File: src/rtl/fetch_hazard_controller.sv
// Fetch-stage sequencer: resolves load-use hazards, external holds and taken
// branches into Stall / PCsrc / inMux / IDEXBubble, with saturating perf counters.
module fetch_hazard_controller #(
  parameter int CNT_W = 16
) (
  input  logic             CLK,
  input  logic             RST,
  input  logic [4:0]       IDrs,
  input  logic [4:0]       IDrt,
  input  logic             IDusesRt,
  input  logic             EXMemRead,
  input  logic [4:0]       EXrt,
  input  logic             BranchTaken,
  input  logic [31:0]      BranchTarget,
  input  logic             HoldReq,
  output logic             Stall,
  output logic             PCsrc,
  output logic [31:0]      inMux,
  output logic             IDEXBubble,
  output logic [CNT_W-1:0] StallCount,
  output logic [CNT_W-1:0] FlushCount,
  output logic [1:0]       State
);

  typedef enum logic [1:0] {
    ST_RUN      = 2'd0,
    ST_LUSTALL  = 2'd1,
    ST_HOLD     = 2'd2,
    ST_REDIRECT = 2'd3
  } state_t;

  state_t           r_state;
  state_t           w_next;
  logic [CNT_W-1:0] r_stall_cnt;
  logic [CNT_W-1:0] r_flush_cnt;
  logic             w_luhit;
  logic             w_stall;
  logic             w_pcsrc;
  logic             w_bubble;
  logic [31:0]      w_inmux;

  assign w_luhit = EXMemRead && (EXrt != 5'd0) &&
                   ((EXrt == IDrs) || (IDusesRt && (EXrt == IDrt)));

  // Hazard only honoured from RUN: this caps a load-use stall at one cycle and
  // keeps the zeroed instruction after a redirect from raising a false hit.
  always_comb begin
    w_next   = ST_RUN;
    w_stall  = 1'b0;
    w_pcsrc  = 1'b0;
    w_bubble = 1'b0;
    w_inmux  = 32'd0;
    if (RST) begin
      w_next = ST_RUN;
    end else if (BranchTaken) begin
      w_pcsrc  = 1'b1;
      w_inmux  = BranchTarget;
      w_bubble = 1'b1;
      w_next   = ST_REDIRECT;
    end else if (HoldReq) begin
      w_stall  = 1'b1;
      w_bubble = 1'b1;
      w_next   = ST_HOLD;
    end else if (w_luhit && (r_state == ST_RUN)) begin
      w_stall  = 1'b1;
      w_bubble = 1'b1;
      w_next   = ST_LUSTALL;
    end
  end

  always_ff @(posedge CLK) begin
    if (RST) begin
      r_state     <= ST_RUN;
      r_stall_cnt <= '0;
      r_flush_cnt <= '0;
    end else begin
      r_state <= w_next;
      if (w_stall && (r_stall_cnt != {CNT_W{1'b1}}))
        r_stall_cnt <= r_stall_cnt + CNT_W'(1);
      if (w_pcsrc && (r_flush_cnt != {CNT_W{1'b1}}))
        r_flush_cnt <= r_flush_cnt + CNT_W'(1);
    end
  end

  // Every output reads as zero while reset is held.
  assign Stall      = w_stall;
  assign PCsrc      = w_pcsrc;
  assign inMux      = w_inmux;
  assign IDEXBubble = w_bubble;
  assign StallCount = RST ? '0 : r_stall_cnt;
  assign FlushCount = RST ? '0 : r_flush_cnt;
  assign State      = RST ? 2'd0 : r_state;

endmodule

File: config.mk
export PLATFORM = asap7
export DESIGN_NAME = fetch_hazard_controller
export DESIGN_NICKNAME = d
export VERILOG_FILES = /design/src/rtl/fetch_hazard_controller.sv
export SDC_FILE = /design/constraint.sdc
export NUM_CORES = 1
export LEC_CHECK = 0
export ABC_AREA = 1
export ABC_CLOCK_PERIOD_IN_PS = 980
export BUFFER_PORTS_ARGS = -buffer_cell BUFx3_ASAP7_75t_R
export CORE_UTILIZATION = 50
export CORNER = WC
export DETAILED_ROUTE_END_ITERATION = 8
export GPL_ROUTABILITY_DRIVEN = 0
export PLACE_DENSITY = 0.81
export SYNTH_ARGS = -nofsm -noshare
export SYNTH_HDL_FRONTEND = slang
export SYNTH_SLANG_ARGS = --single-unit
File: constraint.sdc
# times in ps, capacitances in fF
create_clock -name CLK -period 980 [get_ports CLK]
set_clock_uncertainty 15 [all_clocks]
set_input_delay 196 -clock CLK [delete_from_list [all_inputs] [get_ports CLK]]
set_output_delay 196 -clock CLK [all_outputs]
set_load 0.5 [all_outputs]
Word-level counts from Yosys, hierarchy flattened
Index checks and enable logic that the tools add are counted.
Word-level totals
  input bits: 53
  output and inout port bits: 69
  register bits: 34
Cells by class
  add/subtract/negate cells: 2
  mux-type cells: 16
  reductions and logical operators: 9
  equality and inequality tests: 4
Operators by type and width (count)
  2-to-1 mux 32 bit: 2
  adder 16 x 1 -> 16 bit, second input constant: 2
  2-to-1 mux 16 bit: 2
  != test 16 bit, second input constant: 2
  equality test 5 bit: 2
  2-to-1 mux 1 bit: 9
  logical AND 1 bit: 6
  2-to-1 mux 2 bit: 3
  nonzero test 5 bit: 1
  logical NOT 2 bit: 1
  logical OR 1 bit: 1

Logic depth before layout (Yosys ltp)
Gate-level depths: netlist (run 1).
  depth after elaboration: 10
  gate-level depth with buffers: 10
  gate-level depth less buffers: 9

Least setup slack after synthesis (run 1)
Ideal clock, no wire load.
  path kind: input -> output
  start point: input port RST
  end point: output port FlushCount[10]
  path buffers: 3
  required time: 769.0 ps
  setup slack: 364.3 ps
  data arrival time: 404.7 ps
  stages: 4
  cells stage by stage: BUFx2 -> BUFx2 -> BUFx2 -> NOR2x1
Between the ends
  longest elaborated chain between the ends: 1
RTL lines
  from (decl): RTL line 7  | input logic RST,
  2-to-1 mux 16 bit: RTL line 91  | assign FlushCount = RST ? '0 : r_flush_cnt;
  to (decl): RTL line 21  | output logic [CNT_W-1:0] FlushCount,
No other way between the ends.

Final worst setup path (run 1)
  start point: input port RST
  end point: output port FlushCount[0]
Same word-level chain as after synthesis.

==> results of run 1 <==
worst max-delay path: stages:
cell	delay, ps
BUFx3	55
BUFx3	133
NOR2x1	75
BUFx3	45
report_power, final:
part | internal [mW] | switching [mW]
Combinational | 0.00963 | 0.00872
Clock | 0.0111 | 0.0115
Sequential | 0.0331 | 0.00106
flip-flops by register name, indices dropped and copies added (netlist names):
| name | count |
|---|---|
| r_state | 2 |
| r_flush_cnt | 16 |
| r_stall_cnt | 16 |
layout make-up:
| type | count | area share |
|---|---|---|
| Timing Repair Buffer | 122 | 0.199 |
| Multi-Input combinational cell | 254 | 0.531 |
| Clock buffer | 7 | 0.0144 |
| Sequential cell | 34 | 0.185 |
| Tap cell | 66 | 0.0358 |
| Inverter | 42 | 0.0347 |
| Clock inverter | 1 | 0.00136 |
cells in the final DEF, fill, tap and decap left out, types with 5 or more instances in the layout:
cell type / synthesis / final
NOR2x1: 65 / 65
AO21x1: 9 / 9
NOR2x2: 11 / 11
AND3x1: 39 / 39
OAI21x1: 20 / 20
XNOR2x2: 8 / 8
NAND2x1: 18 / 18
NAND3x1: 10 / 10
DFFHQNx1: 34 / 34
XOR2x2: 15 / 15
INVx1: 41 / 40
AOI21x1: 24 / 24
BUFx2: 13 / 5
BUFx3: 2 / 122
metal layers:
layer  part of all wire  up-vias  global-route usage  routed length [um]
M5                0.027        0              0.0260                  23
M3                 0.43      204               0.155                 359
M6                    0        0                   0                   0
M2                 0.35     1596               0.170                 295
M7                    0        -                   0                   0
M1                    -     1323                   -                   -
M4                 0.20       30              0.0831                 165
final timing paths:
check	from	to	slack [ps]
setup reg to reg	r_stall_cnt[0]$_SDFFE_PP0P_	r_stall_cnt[3]$_SDFFE_PP0P_	407
hold / removal	r_stall_cnt[15]$_SDFFE_PP0P_	r_stall_cnt[15]$_SDFFE_PP0P_	83
hold reg to reg	r_stall_cnt[15]$_SDFFE_PP0P_	r_stall_cnt[15]$_SDFFE_PP0P_	83
setup / recovery	RST	FlushCount[0]	252
per-stage QoR:
| step | area (um^2) | total power, mW |
|---|---|---|
| global route | 53.7 | 0.0781 |
| floorplan | 42.2 | 0.0477 |
| detailed placement | 52.9 | 0.0547 |
| finish | 53.7 | 0.0759 |
| CTS | 53.7 | 0.0763 |
| global placement | 52.9 | 0.0545 |
logic make-up after synthesis:
family | count (synthesis) | synth area share
AND/OR/NAND/NOR | 168 | 0.415
buffers and inverters | 61 | 0.0898
XOR/XNOR | 27 | 0.104
flip-flops | 34 | 0.235
AO/OA/AOI/OAI | 59 | 0.157
==> metrics.yaml, run 1 <==
status:
  outcome: "finished, final reports clean"
cells_and_area:
  seq_area_um2: 9.91
  drive_above_1_share: 0.402
  final_core_util: 0.661
  synthToLayoutAreaGrowth_pct: 27.3
  nNetsFinal: 512
  instances_no_fill: 526
  multi_input_area_um2: 28.5
  fillers: 459
  diodes: 0
synth:
  async_flop_share: 0
  synthMostInstantiatedCell: "NOR2x1"
  ys_warn_count: 1
  synth_common_cells: "NOR2x1 (65), INVx1 (41), AND3x1 (39)"
  synthTopCellsByArea: "DFFHQNx1 (23%), NOR2x1 (13%), AND3x1 (8.1%), AOI21x1 (6.6%), XOR2x2 (5.7%)"
  syn_area_um2: 42.2
  syn_inst: 349
  ys_seq_elements: 34
  synth_top_area_share: 0.235
  ys_types: 28
  seq_area_frac_synth: 0.235
  synth.largest_area_cell: "DFFHQNx1"
  synthFlopType: "DFFHQNx1"
  avgSynthCellArea_um2: 0.121
  syn_nets: 402
timing:
  fin_tns_setup_ps: 0
  finalSetupViolCount: 0
  final_max_slew_viol_count: 0
  fin_crit_ps: 728
  worst_slack_ps: 252
  relSlewSlack: 0.270
  grt_setup_unrepaired: "no"
  whs_ps: 82.8
  timing.fmax_ghz: 1.37
  worst_pin_slew_ps: 234
  hold_viol: 0
  min_period_over_period: 0.743
global_routing:
  overflow: 0
  grt_pass1_wl_mm: 1.43
  track_usage: 0.0874
  grt_pass1_vias: 3210
  grt_max_degree: 42
die:
  rows: 33
  ios: 122
  die_x_um: 11.2
  core_area_um2: 81.3
  die_y_um: 11.2
  die_area_um2: 125
  initial_core_util: 0.519
clocking:
  clock_path_buffers: 2
  clkTransAtPathRegs_ps: 50
  cts_hold_buf: 0
  cts_tree: "built"
  cts_made_buffers: 5
  post-cts-setup-buffers: 0
  cts_root_buf: "BUFx2"
  htreeDepth: 2
  cts_sinks: 34
  cts_resized: 0
  clkLatencyLatePin_ps: 81
pwr:
  power.leakage_nw: 749
  cellPowerDensity_nw_per_um2: 1410
  vdd_drop_max_v: 0.000602
detailed_routing:
  num_vias: 3153
  firstDrtPassIters: 4
  drtIter0Drc: 50
  via_per_inst: 5.99
  antenna_left: 0
  drt_wl_total_um: 843
  routedWlPerCell_um: 1.60
  remaining_drc_errors: 0
worst_setup_path:
  criticalPathCategory: "in2out"
  cp.required_ps: 769
  worstSetupEndpointType: "output port"
  cp_max_fo: 41
  start_kind: "primary input"
  reg2reg_depth: 8
  worstPathArrival_ps: 517
run:
  drv_cap: 0
placed_design:
  placed_cells: 518
  place_ws_ps: 249
  numPortBuffers: 121
  detailed_place_hpwl_um: 704
worst_hold_path:
  hold_class: "reg2reg"
  hold-path-cell-count: 1
No activity file was read; power rests on OpenSTA's default activity.
==> inputs of run 2 (changes only) <==
==> config.mk (replaced) <==
export PLATFORM = asap7
export DESIGN_NAME = fetch_hazard_controller
export DESIGN_NICKNAME = d
export VERILOG_FILES = /design/src/rtl/fetch_hazard_controller.sv
export SDC_FILE = /design/constraint.sdc
export NUM_CORES = 1
export LEC_CHECK = 0
export ABC_AREA = 0
export ABC_CLOCK_PERIOD_IN_PS = 725
export BUFFER_PORTS_ARGS = -buffer_cell BUFx3_ASAP7_75t_R
export CORE_UTILIZATION = 49
export CORNER = WC
export DETAILED_ROUTE_END_ITERATION = 8
export GPL_ROUTABILITY_DRIVEN = 0
export PLACE_DENSITY = 0.83
export SYNTH_ARGS = -nofsm -noshare
export SYNTH_HDL_FRONTEND = slang
export SYNTH_SLANG_ARGS = --single-unit
==> constraint.sdc (replaced) <==
# times in ps, capacitances in fF
create_clock -name CLK -period 725 [get_ports CLK]
set_clock_uncertainty 15 [all_clocks]
set_input_delay 145 -clock CLK [delete_from_list [all_inputs] [get_ports CLK]]
set_output_delay 145 -clock CLK [all_outputs]
set_load 0.5 [all_outputs]
==> run 2 against run 1 <==
Effect of this change: final area is 16% lower; via count is 10% lower; wire length shrank 8.9%; register-to-register slack lost 230 ps; worst hold slack improved by 5.6 ps; worst setup slack lost 130 ps; area after synthesis shrank 20%; critical path type unchanged; flip-flop and latch count unchanged; clock-buffer cell count up 1.
==> metrics.yaml, run 2 <==
status:
  outcome: "finished, final reports clean"
synth:
  synth_common_cells: "AND3x1 (42), NOR2x1 (41), DFFHQNx1 (34)"
  synth_top_area_share: 0.295
  avgSynthCellArea_um2: 0.123
  seq_area_frac_synth: 0.295
  synth.largest_area_cell: "DFFHQNx1"
  synthMostInstantiatedCell: "AND3x1"
  synthTopCellsByArea: "DFFHQNx1 (29%), AND3x1 (11%), NOR2x1 (11%), XNOR2x2 (5.2%), OR3x1 (4.9%)"
  synthFlopType: "DFFHQNx1"
  syn_nets: 326
  async_flop_share: 0
  syn_inst: 273
  ys_types: 35
  ys_seq_elements: 34
  ys_warn_count: 1
  syn_area_um2: 33.6
clocking:
  cts_resized: 0
  cts_sinks: 34
  clock_path_buffers: 2
  cts_root_buf: "BUFx2"
  cts_made_buffers: 5
  post-cts-setup-buffers: 0
  cts_tree: "built"
  clkLatencyLatePin_ps: 77
  htreeDepth: 2
  clkTransAtPathRegs_ps: 50
  cts_hold_buf: 0
worst_setup_path:
  criticalPathCategory: "in2out"
  cp_max_fo: 32
  worstPathArrival_ps: 440
  cp.required_ps: 565
  critical_path.cell_chain: "BUFx3 -> BUFx2 -> NOR2x1 -> BUFx3"
  start_kind: "primary input"
  rr_startpoint: "r_stall_cnt[0]$_SDFFE_PP0P_"
  cp_slowest_stage_delay_ps: 136
  crit_slowest_cell: "BUFx2"
  critPathBufInv: 3
  cpMostUsedCell: "BUFx3"
  crit_start: "RST"
  path_delay_family: "buffers and inverters"
  worstSetupEndpointType: "output port"
timing:
  fin_crit_ps: 599
  min_period_over_period: 0.827
  timing.fmax_ghz: 1.67
  grt_setup_unrepaired: "no"
  worst_slack_ps: 126
  whs_ps: 88.4
  fin_tns_setup_ps: 0
  hold_viol: 0
  final_max_slew_viol_count: 0
  finalSetupViolCount: 0
  worst_pin_slew_ps: 264
  relSlewSlack: 0.174
detailed_routing:
  remaining_drc_errors: 0
  num_vias: 2830
  via_per_inst: 6.39
  drt_wl_total_um: 768
  firstDrtPassIters: 4
  routedWlPerCell_um: 1.73
  drtIter0Drc: 73
  antenna_left: 0
die:
  die_y_um: 10.3
  initial_core_util: 0.506
  die_area_um2: 106
  rows: 30
  die_x_um: 10.3
  core_area_um2: 66.5
  ios: 122
worst_hold_path:
  hold_start: "HoldReq"
  hold_class: "in2reg"
cells_and_area:
  final_common_cell: "BUFx3"
  layout_common_cells: "BUFx3 (121), AND3x1 (42), NOR2x1 (41)"
  final_core_util: 0.678
  nNetsFinal: 435
  reg_top3: "r_flush_cnt (16), r_stall_cnt (16), r_state (2)"
  drive_above_1_share: 0.470
  synthToLayoutAreaGrowth_pct: 34.1
  diodes: 0
global_routing:
  grt.busiest_layer: "M3"
  use_m3: 0.181
  grt_util_m2: 0.167
  m4_usage: 0.0228
  track_usage: 0.0878
  grt_pass1_vias: 2831
  overflow: 0
  grt_pass1_wl_mm: 1.24
  grt_max_degree: 36
pwr:
  vdd_drop_max_v: 0.000815
  power.leakage_nw: 673
  cellPowerDensity_nw_per_um2: 2030
placed_design:
  numPortBuffers: 121
  place_ws_ps: 123
  detailed_place_hpwl_um: 628
run:
  drv_cap: 0
==> run 2: cell count changes after synthesis, moves of 7 or more <==
cell | before | now
AOI21x1 | 24 | 0
INVx1 | 41 | 9
NAND2x1 | 18 | 8
NAND3x1 | 10 | 0
NOR2x1 | 65 | 41
NOR2x2 | 11 | 0
OAI21x1 | 20 | 11
OR3x1 | 4 | 19
OR4x1 | 0 | 7
XOR2x2 | 15 | 4
==> run 2: area by class of cell <==
type / instances / area (um^2)
multi-input combinational: 208 / 21.4
fill: 379 / 21.4
timing repair buffer: 124 / 10.8
sequential: 34 / 9.91
tap: 60 / 1.75
clock buffer: 8 / 0.758
inverter: 9 / 0.408
==> run 2: routing by layer <==
metal  vias to the layer above  wire length, um  part of all wire
M4                         104               48             0.063
M2                        1385              255              0.33
M1                        1163                -                 -
M7                           -                0                 0
M5                           0               80              0.10
M3                         178              384              0.50
M6                           0                0                 0
==> run 2: cells by family after synthesis <==
family                 count (synthesis)  share of synthesized area
buffers and inverters                 31                     0.0685
AO/OA/AOI/OAI                         39                      0.133
AND/OR/NAND/NOR                      154                      0.432
XOR/XNOR                              15                     0.0715
flip-flops                            34                      0.295
==> run 2: worst paths after layout <==
path | slack (ps) | endpoint | depth (start not counted)
worst max-delay path | 126 | StallCount[7] | 4
worst min-delay path | 88 | r_state[1]$_SDFF_PP0_ | 2
worst max register to register | 174 | r_stall_cnt[14]$_SDFFE_PP0P_ | 6
worst min register to register | 92 | r_flush_cnt[9]$_SDFFE_PP0P_ | 2
==> run 2: through the flow <==
step	instance area, um^2	std cells	power, mW
global placement	44.3	435	0.0664
finish	45.1	443	0.0918
floorplan	33.6	273	0.0575
detailed placement	44.3	435	0.0666
global route	45.1	443	0.0940
CTS	45.1	443	0.0924
==> run 2: worst reg2reg max path: cells and delay by family (launching register included) <==
| kind | cells | stage delay [ps] |
|---|---|---|
| AND/OR/NAND/NOR | 4 | 286 |
| AO/OA/AOI/OAI | 2 | 112 |
| flip-flops | 1 | 118 |
==> run 2: where the power goes <==
group	total [mW]	internal [mW]	leakage (nW)	switching, mW
logic	0.0197	0.0114	574	0.00767
registers	0.0450	0.0441	86.8	0.000825
clock network	0.0271	0.0130	11.8	0.0141
==> inputs of run 3 (changes only) <==
--- a/config.mk
+++ b/config.mk
@@ -6,7 +6,7 @@
 export NUM_CORES = 1
 export LEC_CHECK = 0
 export ABC_AREA = 0
-export ABC_CLOCK_PERIOD_IN_PS = 725
+export ABC_CLOCK_PERIOD_IN_PS = 610
 export BUFFER_PORTS_ARGS = -buffer_cell BUFx3_ASAP7_75t_R
 export CORE_UTILIZATION = 49
 export CORNER = WC
==> constraint.sdc (replaced) <==
# times in ps, capacitances in fF
create_clock -name CLK -period 610 [get_ports CLK]
set_clock_uncertainty 15 [all_clocks]
set_input_delay 122 -clock CLK [delete_from_list [all_inputs] [get_ports CLK]]
set_output_delay 122 -clock CLK [all_outputs]
set_load 0.5 [all_outputs]
==> run 3 against run 2 <==
Effect of this change: first-iteration DRC count decreased by 58%; die area is the same; final area is 0.23% lower; worst hold slack worse by 21 ps; clock-buffer cell count down 2; register-to-register slack worse by 110 ps; critical path depth up 2; wire length increased by 1.0%; via count up 1.9%; power grew 13%; core utilization is 0.15 points lower; critical endpoint is now r_stall_cnt[14]$_SDFFE_PP0P_; largest cell class unchanged.
==> metrics.yaml, run 3 (same netlist as run 2, synthesis figures left out) <==
run:
  drv_cap: 0
worst_setup_path:
  cp.required_ps: 653
  worstSetupEndpointType: "flop"
  criticalPathCategory: "reg2reg"
  cp_slowest_stage_delay_ps: 118
  crit_slowest_cell: "DFFHQNx1"
  critical_path.cell_chain: "OR5x1 -> OR2x6 -> OA31x2 -> NAND3x2 -> AO32x1 -> OR2x2"
  worstPathArrival_ps: 589
  start_kind: "flop"
  critPathBufInv: 0
  cp_max_fo: 23
  path_delay_family: "simple AND/OR/NAND/NOR gates"
timing:
  fin_crit_ps: 546
  grt_setup_unrepaired: "no"
  worst_slack_ps: 63.7
  hold_viol: 0
  timing.fmax_ghz: 1.83
  finalSetupViolCount: 0
  worst_pin_slew_ps: 184
  final_max_slew_viol_count: 0
  fin_tns_setup_ps: 0
  min_period_over_period: 0.896
  relSlewSlack: 0.424
cells_and_area:
  drive_above_1_share: 0.470
  nNetsFinal: 436
  synthToLayoutAreaGrowth_pct: 33.8
  layout_common_cells: "BUFx3 (123), AND3x1 (42), NOR2x1 (41)"
  reg_top3: "r_flush_cnt (16), r_stall_cnt (16), r_state (2)"
  diodes: 0
  final_common_cell: "BUFx3"
clocking:
  htreeDepth: 2
  cts_made_buffers: 5
  cts_sinks: 34
  clkLatencyLatePin_ps: 79
  cts_tree: "built"
  clock_path_buffers: 2
  cts_hold_buf: 0
  cts_resized: 0
  post-cts-setup-buffers: 0
  clkTransAtPathRegs_ps: 51
  cts_root_buf: "BUFx2"
pwr:
  cellPowerDensity_nw_per_um2: 2310
  power.leakage_nw: 671
  p_total_uw: 104
  vdd_drop_max_v: 0.000773
placed_design:
  numPortBuffers: 121
  detailed_place_hpwl_um: 634
  place_ws_ps: 64.1
global_routing:
  grt_pass1_vias: 2817
  grt_pass1_wl_mm: 1.24
  track_usage: 0.0892
  overflow: 0
  grt_max_degree: 35
detailed_routing:
  via_per_inst: 6.51
  routedWlPerCell_um: 1.75
  wl_m4_um: 51
  num_vias: 2885
  firstDrtPassIters: 3
  antenna_left: 0
  m2Wirelength_um: 261
  remaining_drc_errors: 0
  drt_wl_total_um: 776
  drtIter0Drc: 31
  wl_m3_um: 383
worst_hold_path:
  hold_class: "in2reg"
die:
  ios: 122
  die_y_um: 10.3
  die_area_um2: 106
  initial_core_util: 0.506
  die_x_um: 10.3
  rows: 30
  core_area_um2: 66.5
status:
  outcome: "finished, final reports clean"
[run 3: report_power, final]
part | switching (mW) | internal, mW
registers | 0.000978 | 0.0524
clock network | 0.0174 | 0.00943
logic | 0.00916 | 0.0137
total | 0.0276 | 0.0755
[run 3: cell type report]
cell class / count / area (um^2)
multi-input cells: 208 / 21.4
well taps: 60 / 1.75
repair buffers: 125 / 10.9
clock inverters: 1 / 0.0729
fillers: 375 / 21.5
inverters: 9 / 0.408
clock buffers: 6 / 0.481
flip-flops and latches: 34 / 9.91
[run 3: worst paths after layout]
path | from | end | slack (ps) | cells past startpoint
worst min register to register | r_stall_cnt[15]$_SDFFE_PP0P_ | r_stall_cnt[15]$_SDFFE_PP0P_ | 92 | 2
worst min-delay path | HoldReq | r_state[1]$_SDFF_PP0_ | 67 | 2
worst max-delay path | r_stall_cnt[0]$_SDFFE_PP0P_ | r_stall_cnt[14]$_SDFFE_PP0P_ | 64 | 6
worst max register to register | r_stall_cnt[0]$_SDFFE_PP0P_ | r_stall_cnt[14]$_SDFFE_PP0P_ | 64 | 6
[run 3: layer usage]
layer  part of all wire  up-vias  GRT usage
M4                0.066      103     0.0307
M7                    0        -          0
M2                 0.34     1418      0.174
M1                    -     1164          -
M6                    0        0          0
M3                 0.49      200      0.176
M5                 0.10        0     0.0576
[run 3: through the flow]
| stage | hold WS [ps] | utilization | std cells | cell area (um^2) |
|---|---|---|---|---|
| 6_report | 67.1 | 0.677 | 443 | 45.0 |
| 3_3_place_gp | 92.5 | 0.668 | 436 | 44.4 |
| 5_1_grt | 59.9 | 0.677 | 443 | 45.0 |
| 4_1_cts | 65.2 | 0.677 | 443 | 45.0 |
| 3_5_place_dp | 92.1 | 0.668 | 436 | 44.4 |
| 2_1_floorplan | 86.2 | - | 273 | 33.6 |
